==> src/rtl/sign_extension_unit.sv <==
// Immediate extender for Decode: sign/zero extends a 16- or 8-bit field of IR[15:0]
// to the datapath width, with a combinational result and an enabled registered copy.
module sign_extension_unit #(
  parameter int unsigned IN_WIDTH   = 16,
  parameter int unsigned OUT_WIDTH  = 32,
  parameter int unsigned BYTE_WIDTH = 8
) (
  input  logic                 I_CLOCK,
  input  logic                 I_RESET_N,
  input  logic                 I_LOCK,
  input  logic [IN_WIDTH-1:0]  In,
  input  logic [1:0]           I_Mode,
  input  logic                 I_Valid,
  output logic [OUT_WIDTH-1:0] Out,
  output logic [OUT_WIDTH-1:0] O_OutReg,
  output logic                 O_Valid
);

  typedef enum logic [1:0] {
    MODE_SEXT_WORD = 2'b00,
    MODE_ZEXT_WORD = 2'b01,
    MODE_SEXT_BYTE = 2'b10,
    MODE_ZEXT_BYTE = 2'b11
  } ext_mode_e;

  ext_mode_e                     mode_c;
  logic signed [IN_WIDTH-1:0]    word_s;
  logic        [BYTE_WIDTH-1:0]  byte_u;
  logic signed [BYTE_WIDTH-1:0]  byte_s;
  logic        [OUT_WIDTH-1:0]   ext_c;

  logic [OUT_WIDTH-1:0] out_reg_q, out_reg_d;
  logic                 valid_q,   valid_d;

  assign mode_c = ext_mode_e'(I_Mode);
  assign word_s = In;
  assign byte_u = In[BYTE_WIDTH-1:0];
  assign byte_s = byte_u;

  // Size casts of signed operands replicate the field MSB; unsigned ones pad with zeros.
  always_comb begin
    ext_c = '0;
    case (mode_c)
      MODE_SEXT_WORD: ext_c = OUT_WIDTH'(word_s);
      MODE_ZEXT_WORD: ext_c = OUT_WIDTH'(In);
      MODE_SEXT_BYTE: ext_c = OUT_WIDTH'(byte_s);
      MODE_ZEXT_BYTE: ext_c = OUT_WIDTH'(byte_u);
      default:        ext_c = '0;
    endcase
  end

  assign Out = ext_c;

  // Capture whenever the stage is enabled; the data word updates regardless of I_Valid.
  always_comb begin
    out_reg_d = out_reg_q;
    valid_d   = valid_q;
    if (I_LOCK) begin
      out_reg_d = ext_c;
      valid_d   = I_Valid;
    end
  end

  always_ff @(posedge I_CLOCK or negedge I_RESET_N) begin
    if (!I_RESET_N) begin
      out_reg_q <= '0;
      valid_q   <= 1'b0;
    end else begin
      out_reg_q <= out_reg_d;
      valid_q   <= valid_d;
    end
  end

  assign O_OutReg = out_reg_q;
  assign O_Valid  = valid_q;

endmodule

==> config.mk <==
export PLATFORM = asap7
export DESIGN_NAME = sign_extension_unit
export DESIGN_NICKNAME = d
export VERILOG_FILES = /design/src/rtl/sign_extension_unit.sv
export SDC_FILE = /design/constraint.sdc
export NUM_CORES = 1
export LEC_CHECK = 0
export BUFFER_PORTS_ARGS = -buffer_cell BUFx4_ASAP7_75t_R
export CELL_PAD_IN_SITES_DETAIL_PLACEMENT = 1
export CELL_PAD_IN_SITES_GLOBAL_PLACEMENT = 1
export CORE_MARGIN = 1.5
export CORE_UTILIZATION = 28
export CORNER = TC
export CTS_CLUSTER_SIZE = 28
export DETAILED_ROUTE_END_ITERATION = 10
export PLACE_DENSITY_LB_ADDON = 0.25
export SLEW_MARGIN = 20
export SYNTH_ARGS = -nofsm -noshare
export SYNTH_HDL_FRONTEND = slang
export SYNTH_SLANG_ARGS = --single-unit
==> constraint.sdc <==
# times in ps, capacitances in fF
create_clock -name I_CLOCK -period 180 [get_ports I_CLOCK]
set_input_delay 36 -clock I_CLOCK [delete_from_list [all_inputs] [get_ports I_CLOCK]]
set_output_delay 36 -clock I_CLOCK [all_outputs]
set_load 0.5 [all_outputs]
## Word level (Yosys, flattened, before mapping)

Index checks and enable logic that the tools add are counted.

- Input port bits: 22
- Word-level logic and storage cells: 7
- Flip-flop bits (word level): 33

- Reductions and logical operators: 1
- Equality and inequality tests: 3
- Mux-type cells: 1

Operators with widths:

| operator | count |
|---|---|
| case mux 32 bit (4 select lines) | 1 |
| == test 2 bit, second input constant | 2 |
| == test 2 x 1 -> 1 bit, second input constant | 1 |
| zero test 2 bit | 1 |

## Logic depth before layout (Yosys ltp)

Gate-level depths: netlist of the first run.

- Word-level depth: 2
- Depth in mapped cells: 5
- Gate-level depth less buffers: 3

## Worst setup path after synthesis of the first run

OpenSTA, ideal clock, no wires.

- Path kind: input -> output
- Start: input I_Mode[1]
- End: output Out[17]
- Buffers on the path: 2
- Arrival time: 161.1 ps
- Data required time: 144.0 ps
- Setup slack: -17.1 ps
- Cell stages on the path: 5
- Cells stage by stage: INVx2 -> BUFx6f -> AOI21x1 -> NOR2x1 -> BUFx2

- Word-level cells in the longest chain between the ends: 2

Ends and longest elaborated chain:

| what | line | text |
|---|---|---|
| start, declared | 12 | `input logic [1:0] I_Mode,` |
| == test 2 bit (tied with other cells) | 43 | `case (mode_c)` |
| case mux 32 bit (4 select lines) (*) | 43 |  |
| end, declared | 14 | `output logic [OUT_WIDTH-1:0] Out,` |

Mark *: on every way between the ends. The rest lies on a longest branch, timed or not. The select of a mux whose other input is x is not followed.

==> summary.txt, run 1 <==
Floorplan
  – Core Area: approximately 55 sq um
  – Initial Utilization: approximately 30%
  – Die W: around 11 um
  – # IOs: 87
  – Die area: roughly 110 sq um
  – Row cnt: 27
  – Die height: ~11 um

Power and ir drop
  – Internal cell power: 0.0002531 W
  – Sequential power share: about a third
  – Clk pwr share: about a fifth
  – Sw Share: between 20% and 30%
  – Max rail drop VDD: between 2 and 2.5 mV
  – Tot Pwr: roughly 0.00035 W
  – PD cells: roughly 12000 nW/um^2
  – Leak pwr: 28.77 nW
  – Switching power: around 0.000097 W
  – Combinational share of power: just under 50%

Synthesis
  – Yosys Warn Count: 1
  – Number of synthesized register bits: 18
  – Syn Area/Cell: 0.1238 sq um
  – Yosys cell types: 19
  – Post-synthesis cell count: 131
  – Post-synthesis sequential area ratio: a little over two fifths
  – Synthesized area: between 15 and 20 sq um

Detailed routing
  – Routed WL: about 530 um
  – DR WL/cell: ~1.9 um
  – Post-route ant nets: 0
  – DRT Pass-1 Iters: 2
  – Iter 0 DRT Violations: 15
  – Vias per inst: between 4 and 5
  – Vias: between 1000 and 1500
  – DRC Markers: 0

GRT
  – First-pass GRT wire length: between 800 and 900 um
  – Tot GR Track Use: 5.712%
  – Gr ovfl total: 0
  – Largest net degree at the start of global routing: 20
  – Vias in the first global route: 1455

Outcome
  – Failing checks: setup timing
  – Status: finished with violations

Timing
  – Setup ws final: -32.10 ps
  – Slew Viols, Final: 0
  – Fraction of the cycle the final worst path needs: 117.8%
  – Hold Vio Cnt, Final: 0
  – Fmax: about 4700 MHz
  – Setup violations, final: 41
  – Worst Max-Slew Pin Slew: 54.35 ps
  – Max_slew headroom: a little over 80%
  – Minimum clock period: 212.1 ps
  – Worst Clk Skew: 0 ps
  – Unrepaired setup endpoints after global routing: yes

Worst setup path
  – CP max stage delay: about 70 ps
  – CP max stage cell: DFFASRHQNx1
  – Setup CP Type: flip-flop to output pin
  – Arrival time at the worst endpoint: around 180 ps
  – Nature of the critical path startpoint: flip-flop
  – Worst Setup End Kind: output pin
  – Critical path's top delay family: flip-flops
  – Worst path required time: between 100 and 150 ps
  – Cell Chain, Critical Path: INVx2 > BUFx6f > BUFx4f
  – CP bufs+invs: 3
  – Crit-path max FO: 8

Place
  – PortBufs: between 80 and 90
  – Placed cells: 253
  – Pre-CTS WS: -28.21 ps
  – Placer congestion estimate: about 0.52
  – HPWL Detailed: between 300 and 400 um

Min path
  – Worst hold-check path type: input port to asynchronous set/reset pin

Finish
  – Non-filler cells, final: 282
  – P&R area growth vs syn: 83.09%
  – Share of layout cells above drive strength 1: 67.98%
  – Ant diodes: 0
  – Final #Nets: ~250

Clocking
  – Num CTS Buffers: 3
  – Clock root buffer: BUFx2
  – CTS tree: built
  – Clk slew on worst S/H paths: 30 ps
  – Clk Latency, worst-skew pair: ~44 ps
  – H-tree levels: 1
  – CTS Sinks: 18
  – CTS max path bufs: 2

Flow run
  – Count of max-cap constraint violations: 0
-- sequential cells by signal, indices dropped and copies added, names as in the netlist --
signal,count
O_Valid,1
O_OutReg,17
-- per-stage QoR --
step | instance area [sq um] | utilization [%] | hold WS, ps | TNS (ps)
global route | 29.68 | 53.86 | 5.072 | -1112
finish | 29.68 | 53.86 | 5.553 | -873.5
global placement | 24.79 | 44.97 | 45.46 | -521.3
CTS | 28.59 | 51.88 | 5.895 | -851.6
detailed placement | 24.79 | 44.97 | 45.10 | -565.4
floorplan | 17.25 | - | 14.84 | 0
-- placed cells by master (no fill, tap or decap) --
master       synthesis  routed
BUFx6f               1      32
BUFx4f               1      32
BUFx4                0      27
AO21x1              23      23
BUFx3                2      23
DFFASRHQNx1         18      18
TIEHIx1              1      18
INVx1               18      11
AND2x2               9       9
INVx2                2       8
OA22x2               8       8
BUFx2               38       4
AND2x4               2       3
INVx3                1       2
AO21x2               2       2
NOR2x2               0       2
BUFx12f              1       2
AOI21x1              1       1
NAND2x1              1       1
OAI22x1              1       1
BUFx8                0       1
-- power by group through the flow --
stage	logic, W	clock network [W]	registers (W)
finish	0.000168	0.0000708	0.000111
global route	0.000177	0.0000755	0.000111
floorplan	0.0000654	0	0.000112
detailed placement	0.000129	0	0.000113
CTS	0.000158	0.0000724	0.000110
global placement	0.000128	0	0.000113
-- metal layers --
| metal | vias to the layer above | wire (um) | track usage, % |
|---|---|---|---|
| M1 | 549 | - | - |
| M6 | 0 | 0 | 0 |
| M2 | 699 | 176 | 10.16 |
| M5 | 0 | 36 | 2.535 |
| M3 | 113 | 248 | 11.72 |
| M7 | - | 0 | 0 |
| M4 | 44 | 64 | 3.498 |
-- cell families (layout without fill, tap and decap cells) --
group	after synthesis	in the layout	synth area share, %
flip-flops	18	18	42.09
AO/OA/AOI/OAI	35	35	22.48
AND/OR/NAND/NOR	13	15	7.734
other	1	18	0.2698
buffers and inverters	64	142	27.43
-- cell type report --
| cell class | count | area (sq um) |
|---|---|---|
| Sequential cell | 18 | 6.823 |
| Inverter | 21 | 1.094 |
| Fill cell | 402 | 25.43 |
| Multi-Input combinational cell | 50 | 5.249 |
| Tap cell | 54 | 1.575 |
| Clock buffer | 4 | 0.3937 |
| Tie cell | 18 | 0.7873 |
| Timing Repair Buffer | 117 | 13.76 |
-- synthesized netlist by cell type --
| library cell | count | share of area, % |
|---|---|---|
| AND2x2 | 9 | 4.9 |
| AND2x4 | 2 | 1.8 |
| AO21x1 | 23 | 12 |
| AO21x2 | 2 | 1.3 |
| AOI21x1 | 1 | 0.72 |
| BUFx12f | 1 | 1.6 |
| BUFx2 | 38 | 17 |
| BUFx3 | 2 | 1.1 |
| BUFx4f | 1 | 0.72 |
| BUFx6f | 1 | 0.90 |
| DFFASRHQNx1 | 18 | 42 |
| INVx1 | 18 | 4.9 |
| INVx2 | 2 | 0.72 |
| INVx3 | 1 | 0.45 |
| NAND2x1 | 1 | 0.54 |
| NOR2x1 | 1 | 0.54 |
| OA22x2 | 8 | 7.2 |
| OAI22x1 | 1 | 0.90 |
| TIEHIx1 | 1 | 0.27 |
-- worst paths after layout --
kind | startpoint | endpoint | slack, ps | cells after the start
setup / recovery | O_OutReg[30] | O_OutReg[25] | -32 | 3
hold / removal | I_RESET_N | O_OutReg[4] | 6 | 2
setup reg to reg | O_OutReg[10] | O_OutReg[10] | 35 | 4
hold reg to reg | O_OutReg[1] | O_OutReg[1] | 72 | 2
max in group asynchronous | I_RESET_N | O_OutReg[8] | 154 | 2
min in group I_CLOCK | I_LOCK | O_OutReg[30] | 30 | 3
-- worst reg2reg max path, stage delays in order, from the launching register on --
cell and delay (ps):
DFFASRHQNx1 65, INVx2 15, BUFx3 18, BUFx3 15, OA22x2 21
-- what timing repair did --
action	CTS	global route
hold endpoints to repair	18	0
hold buffers	1	0
setup buffers	13	8
cloned	3	0
pin swaps	3	2
gates resized for setup	86	16
endpoints found under the setup margin	57	57
Note: power is estimated with default switching activity, not from simulation.
==> inputs of run 2 (changes only) <==
Settings changed: SETUP_SLACK_MARGIN from default to 5.0.
==> run 2 against run 1 <==
Effect of this change:
- the flow still finishes with violations (setup timing)
- worst setup slack improved by 2.2 ps
- sequential cell count unchanged
- clock power decreased by 27%
- design area decreased by 0.34%
- global-route usage decreased by 0.15 points
- sequential share of layout area increased by 0.079 points
- non-clock buffer count increased by 1
- combinational power about the same
==> summary.txt, run 2 (synthesis gave the netlist of run 1 again) <==
Timing
  – Max_slew headroom: a little over four fifths
  – Worst Clk Skew: 0 ps
  – Minimum clock period: about 210 ps
  – Setup ws final: -29.94 ps
  – Unrepaired setup endpoints after global routing: yes
  – Setup violations, final: 39
  – Hold Vio Cnt, Final: 0
  – Slew Viols, Final: 0
  – Worst Max-Slew Pin Slew: 53.59 ps
  – Fraction of the cycle the final worst path needs: 116.6%
  – Fmax: ~4800 MHz

Detailed routing
  – Routed WL: slightly above 500 um
  – Vias per inst: just over 5
  – M4 WL: between 40 and 50 um
  – Post-route ant nets: 0
  – DR WL/cell: ~1.8 um
  – DRT Pass-1 Iters: 2
  – WL M3: between 200 and 300 um
  – WL M2: ~160 um
  – Iter 0 DRT Violations: 2
  – DRC Markers: 0
  – Vias: about 1400

Finish
  – Ant diodes: 0
  – Final-layout fill cell count: 397
  – Final #Nets: approximately 250
  – Commonest non-fill, non-tap cell in the layout: BUFx4f
  – Non-filler cells, final: ~280
  – Max reg flops: 17
  – P&R area growth vs syn: 82.46%
  – Design Area, Final: 29.58 sq um
  – Commonest cells after routing, fill and taps aside: BUFx4f, BUFx6f, BUFx4, BUFx3, AO21x1
  – Share of layout cells above drive strength 1: around 68%
  – Multi-input logic area: between 5 and 6 sq um
  – Seq. cell area: 6.823 sq um

Worst setup path
  – CP max stage delay: between 60 and 70 ps
  – Setup CP Type: flip-flop to output pin
  – Crit path from: O_OutReg[30]
  – Crit-path max FO: 8
  – Cell Chain, Critical Path: INVx2 > BUFx6f > BUFx4f
  – Nature of the critical path startpoint: flip-flop
  – Critical path's top delay family: flip-flops
  – Worst path required time: 144 ps
  – Worst r2r src: O_OutReg[13]
  – CP bufs+invs: 3
  – CP max stage cell: DFFASRHQNx1
  – Worst Setup End Kind: output pin
  – Arrival time at the worst endpoint: between 150 and 200 ps

GRT
  – Vias in the first global route: roughly 1500
  – Largest net degree at the start of global routing: 20
  – Tot GR Track Use: 5.566%
  – Gr ovfl total: 0
  – First-pass GRT wire length: around 780 um

Clocking
  – Clock root buffer: BUFx2
  – Clk Latency, worst-skew pair: approximately 44 ps
  – Clk slew on worst S/H paths: 29 ps
  – CTS max path bufs: 2
  – CTS tree: built
  – Num CTS Buffers: 3
  – H-tree levels: 1
  – CTS Sinks: 18

Floorplan
  – # IOs: slightly below 90
  – Die height: roughly 11 um
  – Die W: about 11 um
  – Core Area: approximately 55 sq um
  – Die area: 112.6 sq um
  – Initial Utilization: between 20% and 30%
  – Row cnt: 27

Power and ir drop
  – Leak pwr: approximately 29 nW
  – PD cells: 11170 nW/um^2
  – Max rail drop VDD: 3.134 mV

Place
  – PortBufs: 86
  – Placer congestion estimate: about 0.52
  – Placed cells: between 200 and 300
  – HPWL Detailed: a little under 400 um
  – Post-placement cell area: roughly 25 sq um

Min path
  – Worst hold-check path type: input port to asynchronous set/reset pin

Flow run
  – Count of max-cap constraint violations: 0

Outcome
  – Failing checks: setup timing
  – Status: finished with violations
## run 2: cell types whose count changed in the layout (fill, tap and decap cells not counted)
cell | previous run | this run
BUFx6f | 32 | 31
BUFx3 | 23 | 25
INVx3 | 2 | 1
BUFx8 | 1 | 0
INVx6 | 0 | 1
## run 2: final timing paths
check | endpoint | slack [ps] | cells past startpoint
max | O_OutReg[30] | -30 | 3
min | O_OutReg[9] | 7 | 2
max reg2reg | O_OutReg[13] | 34 | 4
min reg2reg | O_OutReg[5] | 71 | 2
max in group asynchronous | O_OutReg[0] | 153 | 2
min in group I_CLOCK | O_OutReg[30] | 31 | 3
## run 2: final cells by class
cell class	instances	share of cell area, %
multi-input combinational	50	17.74
inverter	21	3.844
sequential	18	23.07
tap	54	5.323
clock buffer	3	0.7393
tie	18	2.661
timing repair buffer	118	46.62
## run 2: metal layers
| layer | up-vias | GRT usage (%) | part of all wire, % |
|---|---|---|---|
| M4 | 57 | 3.137 | 9.3 |
| M5 | 0 | 1.864 | 6.4 |
| M6 | 0 | 0 | 0 |
| M3 | 110 | 12.99 | 54 |
| M7 | - | 0 | 0 |
| M1 | 550 | - | - |
| M2 | 716 | 8.824 | 30 |
## run 2: through the flow
step	hold slack [ps]	setup TNS, ps	utilization (%)	power (W)	setup WS [ps]
3_5_place_dp	45.65	-648.9	45.05	0.0002425	-30.65
3_3_place_gp	45.44	-579.6	45.05	0.0002404	-26.77
2_1_floorplan	14.84	0	-	0.0001778	5.228
5_1_grt	5.173	-1139	53.68	0.0003438	-37.89
4_1_cts	6.643	-845.7	52.12	0.0003254	-31.60
6_report	6.619	-848.5	53.68	0.0003303	-29.94
## run 2: what timing repair did
action,in CTS,in global routing
endpoints found under the setup margin,57,57
pin swaps,3,1
setup buffers,15,7
hold endpoints to repair,18,0
gates resized for setup,91,11
hold buffers,1,0
gates cloned,3,0
## run 2: power breakdown
part / switching (W) / internal, W / total (W) / leakage, nW
registers: 0.00000440 / 0.000106 / 0.000111 / 3.16
clock network: 0.0000339 / 0.0000174 / 0.0000514 / 0.205
logic: 0.0000572 / 0.000111 / 0.000168 / 25.2
==> inputs of run 3 (changes only) <==
Settings changed: CELL_PAD_IN_SITES_DETAIL_PLACEMENT 1 to 0, CORE_MARGIN 1.5 to default, TNS_END_PERCENT from default to 50.
==> run 3 against run 2 <==
Effect of this change:
- the flow still finishes with violations (setup timing)
- sequential power about the same
- die area down 18%
- maximum frequency down 0.59%
- clock-buffer cell count up 1
- wire length down 20%
- via count down 6.4%
- combinational power down 12%
==> summary.txt, run 3 (synthesis gave the netlist of run 1 again) <==
Detailed routing
  – DRT Pass-1 Iters: 2
  – Vias: 1342
  – WL M3: between 150 and 200 um
  – Post-route ant nets: 0
  – M4 WL: roughly 40 um
  – WL M2: roughly 140 um
  – Vias per inst: ~5
  – DRC Markers: 0
  – Iter 0 DRT Violations: 21
  – DR WL/cell: 1.563 um
  – Top sig layer: M5
  – Routed WL: a little over 400 um

Place
  – HPWL Detailed: about 320 um
  – PortBufs: 86
  – Placer congestion estimate: approximately 0.53

Timing
  – Setup ws final: -31.19 ps
  – Fin Hold WS: 7.223 ps
  – Fmax: between 4000 and 5000 MHz
  – Worst Clk Skew: 0 ps
  – Worst Max-Slew Pin Slew: 53.44 ps
  – Hold Vio Cnt, Final: 0
  – Max_slew headroom: 83.30%
  – Fraction of the cycle the final worst path needs: 117.3%
  – Unrepaired setup endpoints after global routing: yes
  – Setup violations, final: 41
  – Minimum clock period: 211.2 ps
  – Setup TNS: -888.8 ps
  – Slew Viols, Final: 0

GRT
  – Tot GR Track Use: around 5.5%
  – Vias in the first global route: about 1300
  – Gr ovfl total: 0
  – First-pass GRT wire length: 632 um
  – Largest net degree at the start of global routing: 20

Finish
  – Share of layout cells above drive strength 1: between 60% and 70%
  – Commonest non-fill, non-tap cell in the layout: BUFx4f
  – Final #Nets: about 230
  – Ant diodes: 0
  – P&R area growth vs syn: 70.32%
  – Final-layout fill cell count: 284
  – Commonest cells after routing, fill and taps aside: BUFx4f, BUFx4, BUFx6f, AO21x1
  – Max reg flops: 17

Min path
  – Worst hold-check path type: input port to asynchronous set/reset pin

Floorplan
  – Die W: just under 10 um
  – Core Area: ~55 sq um
  – # IOs: slightly below 90
  – Initial Utilization: just under 30%
  – Die height: just under 10 um
  – Die area: a little over 90 sq um
  – Row cnt: 27

Power and ir drop
  – Leak pwr: between 20 and 30 nW
  – PD cells: between 10000 and 15000 nW/um^2
  – Internal cell power: roughly 0.00024 W
  – Combinational share of power: 44.6%
  – Max rail drop VDD: 2.938 mV
  – Sequential power share: approximately 33%
  – Switching power: 0.00009212 W
  – Sw Share: 27.94%
  – Clk pwr share: between 20% and 30%

Clocking
  – Num CTS Buffers: 3
  – Clock root buffer: BUFx2
  – CTS tree: built
  – CTS max path bufs: 2
  – CTS Sinks: 18
  – Clk slew on worst S/H paths: around 32 ps
  – Clk Latency, worst-skew pair: 45 ps
  – H-tree levels: 1

Worst setup path
  – Crit-path max FO: 8
  – Arrival time at the worst endpoint: ~180 ps
  – Setup CP Type: flip-flop to output pin
  – Nature of the critical path startpoint: flip-flop
  – Worst Setup End Kind: output pin
  – Worst path required time: about 140 ps
  – R2R depth: 2

Outcome
  – Status: finished with violations
  – Failing checks: setup timing

Flow run
  – Count of max-cap constraint violations: 0
[run 3: area by class of cell]
cell class	count	area, sq um	area share, %
clock buffer	4	0.3937	1.426
inverter	21	1.064	3.854
multi-input combinational	49	5.103	18.48
sequential	18	6.823	24.71
tap	54	1.575	5.702
tie	18	0.7873	2.851
timing repair buffer	99	11.87	42.98
[run 3: power by group through the flow]
| stage | combinational (W) | clock [W] | sequential (W) |
|---|---|---|---|
| floorplan | 0.0000655 | 0 | 0.000112 |
| CTS | 0.000145 | 0.0000754 | 0.000110 |
| detailed placement | 0.000126 | 0 | 0.000113 |
| global route | 0.000154 | 0.0000786 | 0.000110 |
| finish | 0.000147 | 0.0000726 | 0.000110 |
| global placement | 0.000126 | 0 | 0.000113 |
[run 3: timing repair]
item / 4_1_cts / 5_1_grt
endpoints found under the hold margin: 18 / 0
pin swaps: 3 / 1
gates cloned: 2 / 0
setup endpoints to repair: 57 / 57
setup buffers: 1 / 3
hold buffers: 1 / 0
resized for setup: 79 / 10
[run 3: path summary, 6_finish.rpt]
path,from,to,slack [ps]
worst max-delay path,O_OutReg[30],O_OutReg[16],-31
worst min-delay path,I_RESET_N,O_OutReg[10],7
worst max register to register,O_OutReg[30],O_OutReg[30],58
worst min register to register,O_OutReg[0],O_OutReg[0],71
max in group asynchronous,I_RESET_N,O_OutReg[7],155
min in group I_CLOCK,In[7],O_OutReg[7],21
[run 3: worst max-delay path, cell delays in order (launching register included)]
cell and delay, ps:
DFFASRHQNx1 70, INVx2 17, BUFx6f 24, BUFx4f 18
[run 3: metal layers]
| layer | track usage, % | vias to the layer above |
|---|---|---|
| M6 | 0 | 0 |
| M3 | 10.85 | 117 |
| M4 | 2.692 | 57 |
| M1 | - | 510 |
| M5 | 3.144 | 0 |
| M7 | 0 | - |
| M2 | 10.40 | 658 |
[run 3: metrics by stage]
step	power (W)	instance area [sq um]	worst slack, ps	utilization [%]	std cells
after floorplan	0.0001778	17.29	5.228	-	148
after global placement	0.0002382	24.68	-27.03	44.79	252
after detailed placement	0.0002392	24.68	-29.34	44.79	252
after CTS	0.0003296	27.08	-33.47	49.13	260
after global routing	0.0003431	27.61	-39.48	50.11	263
final	0.0003297	27.61	-31.19	50.11	263
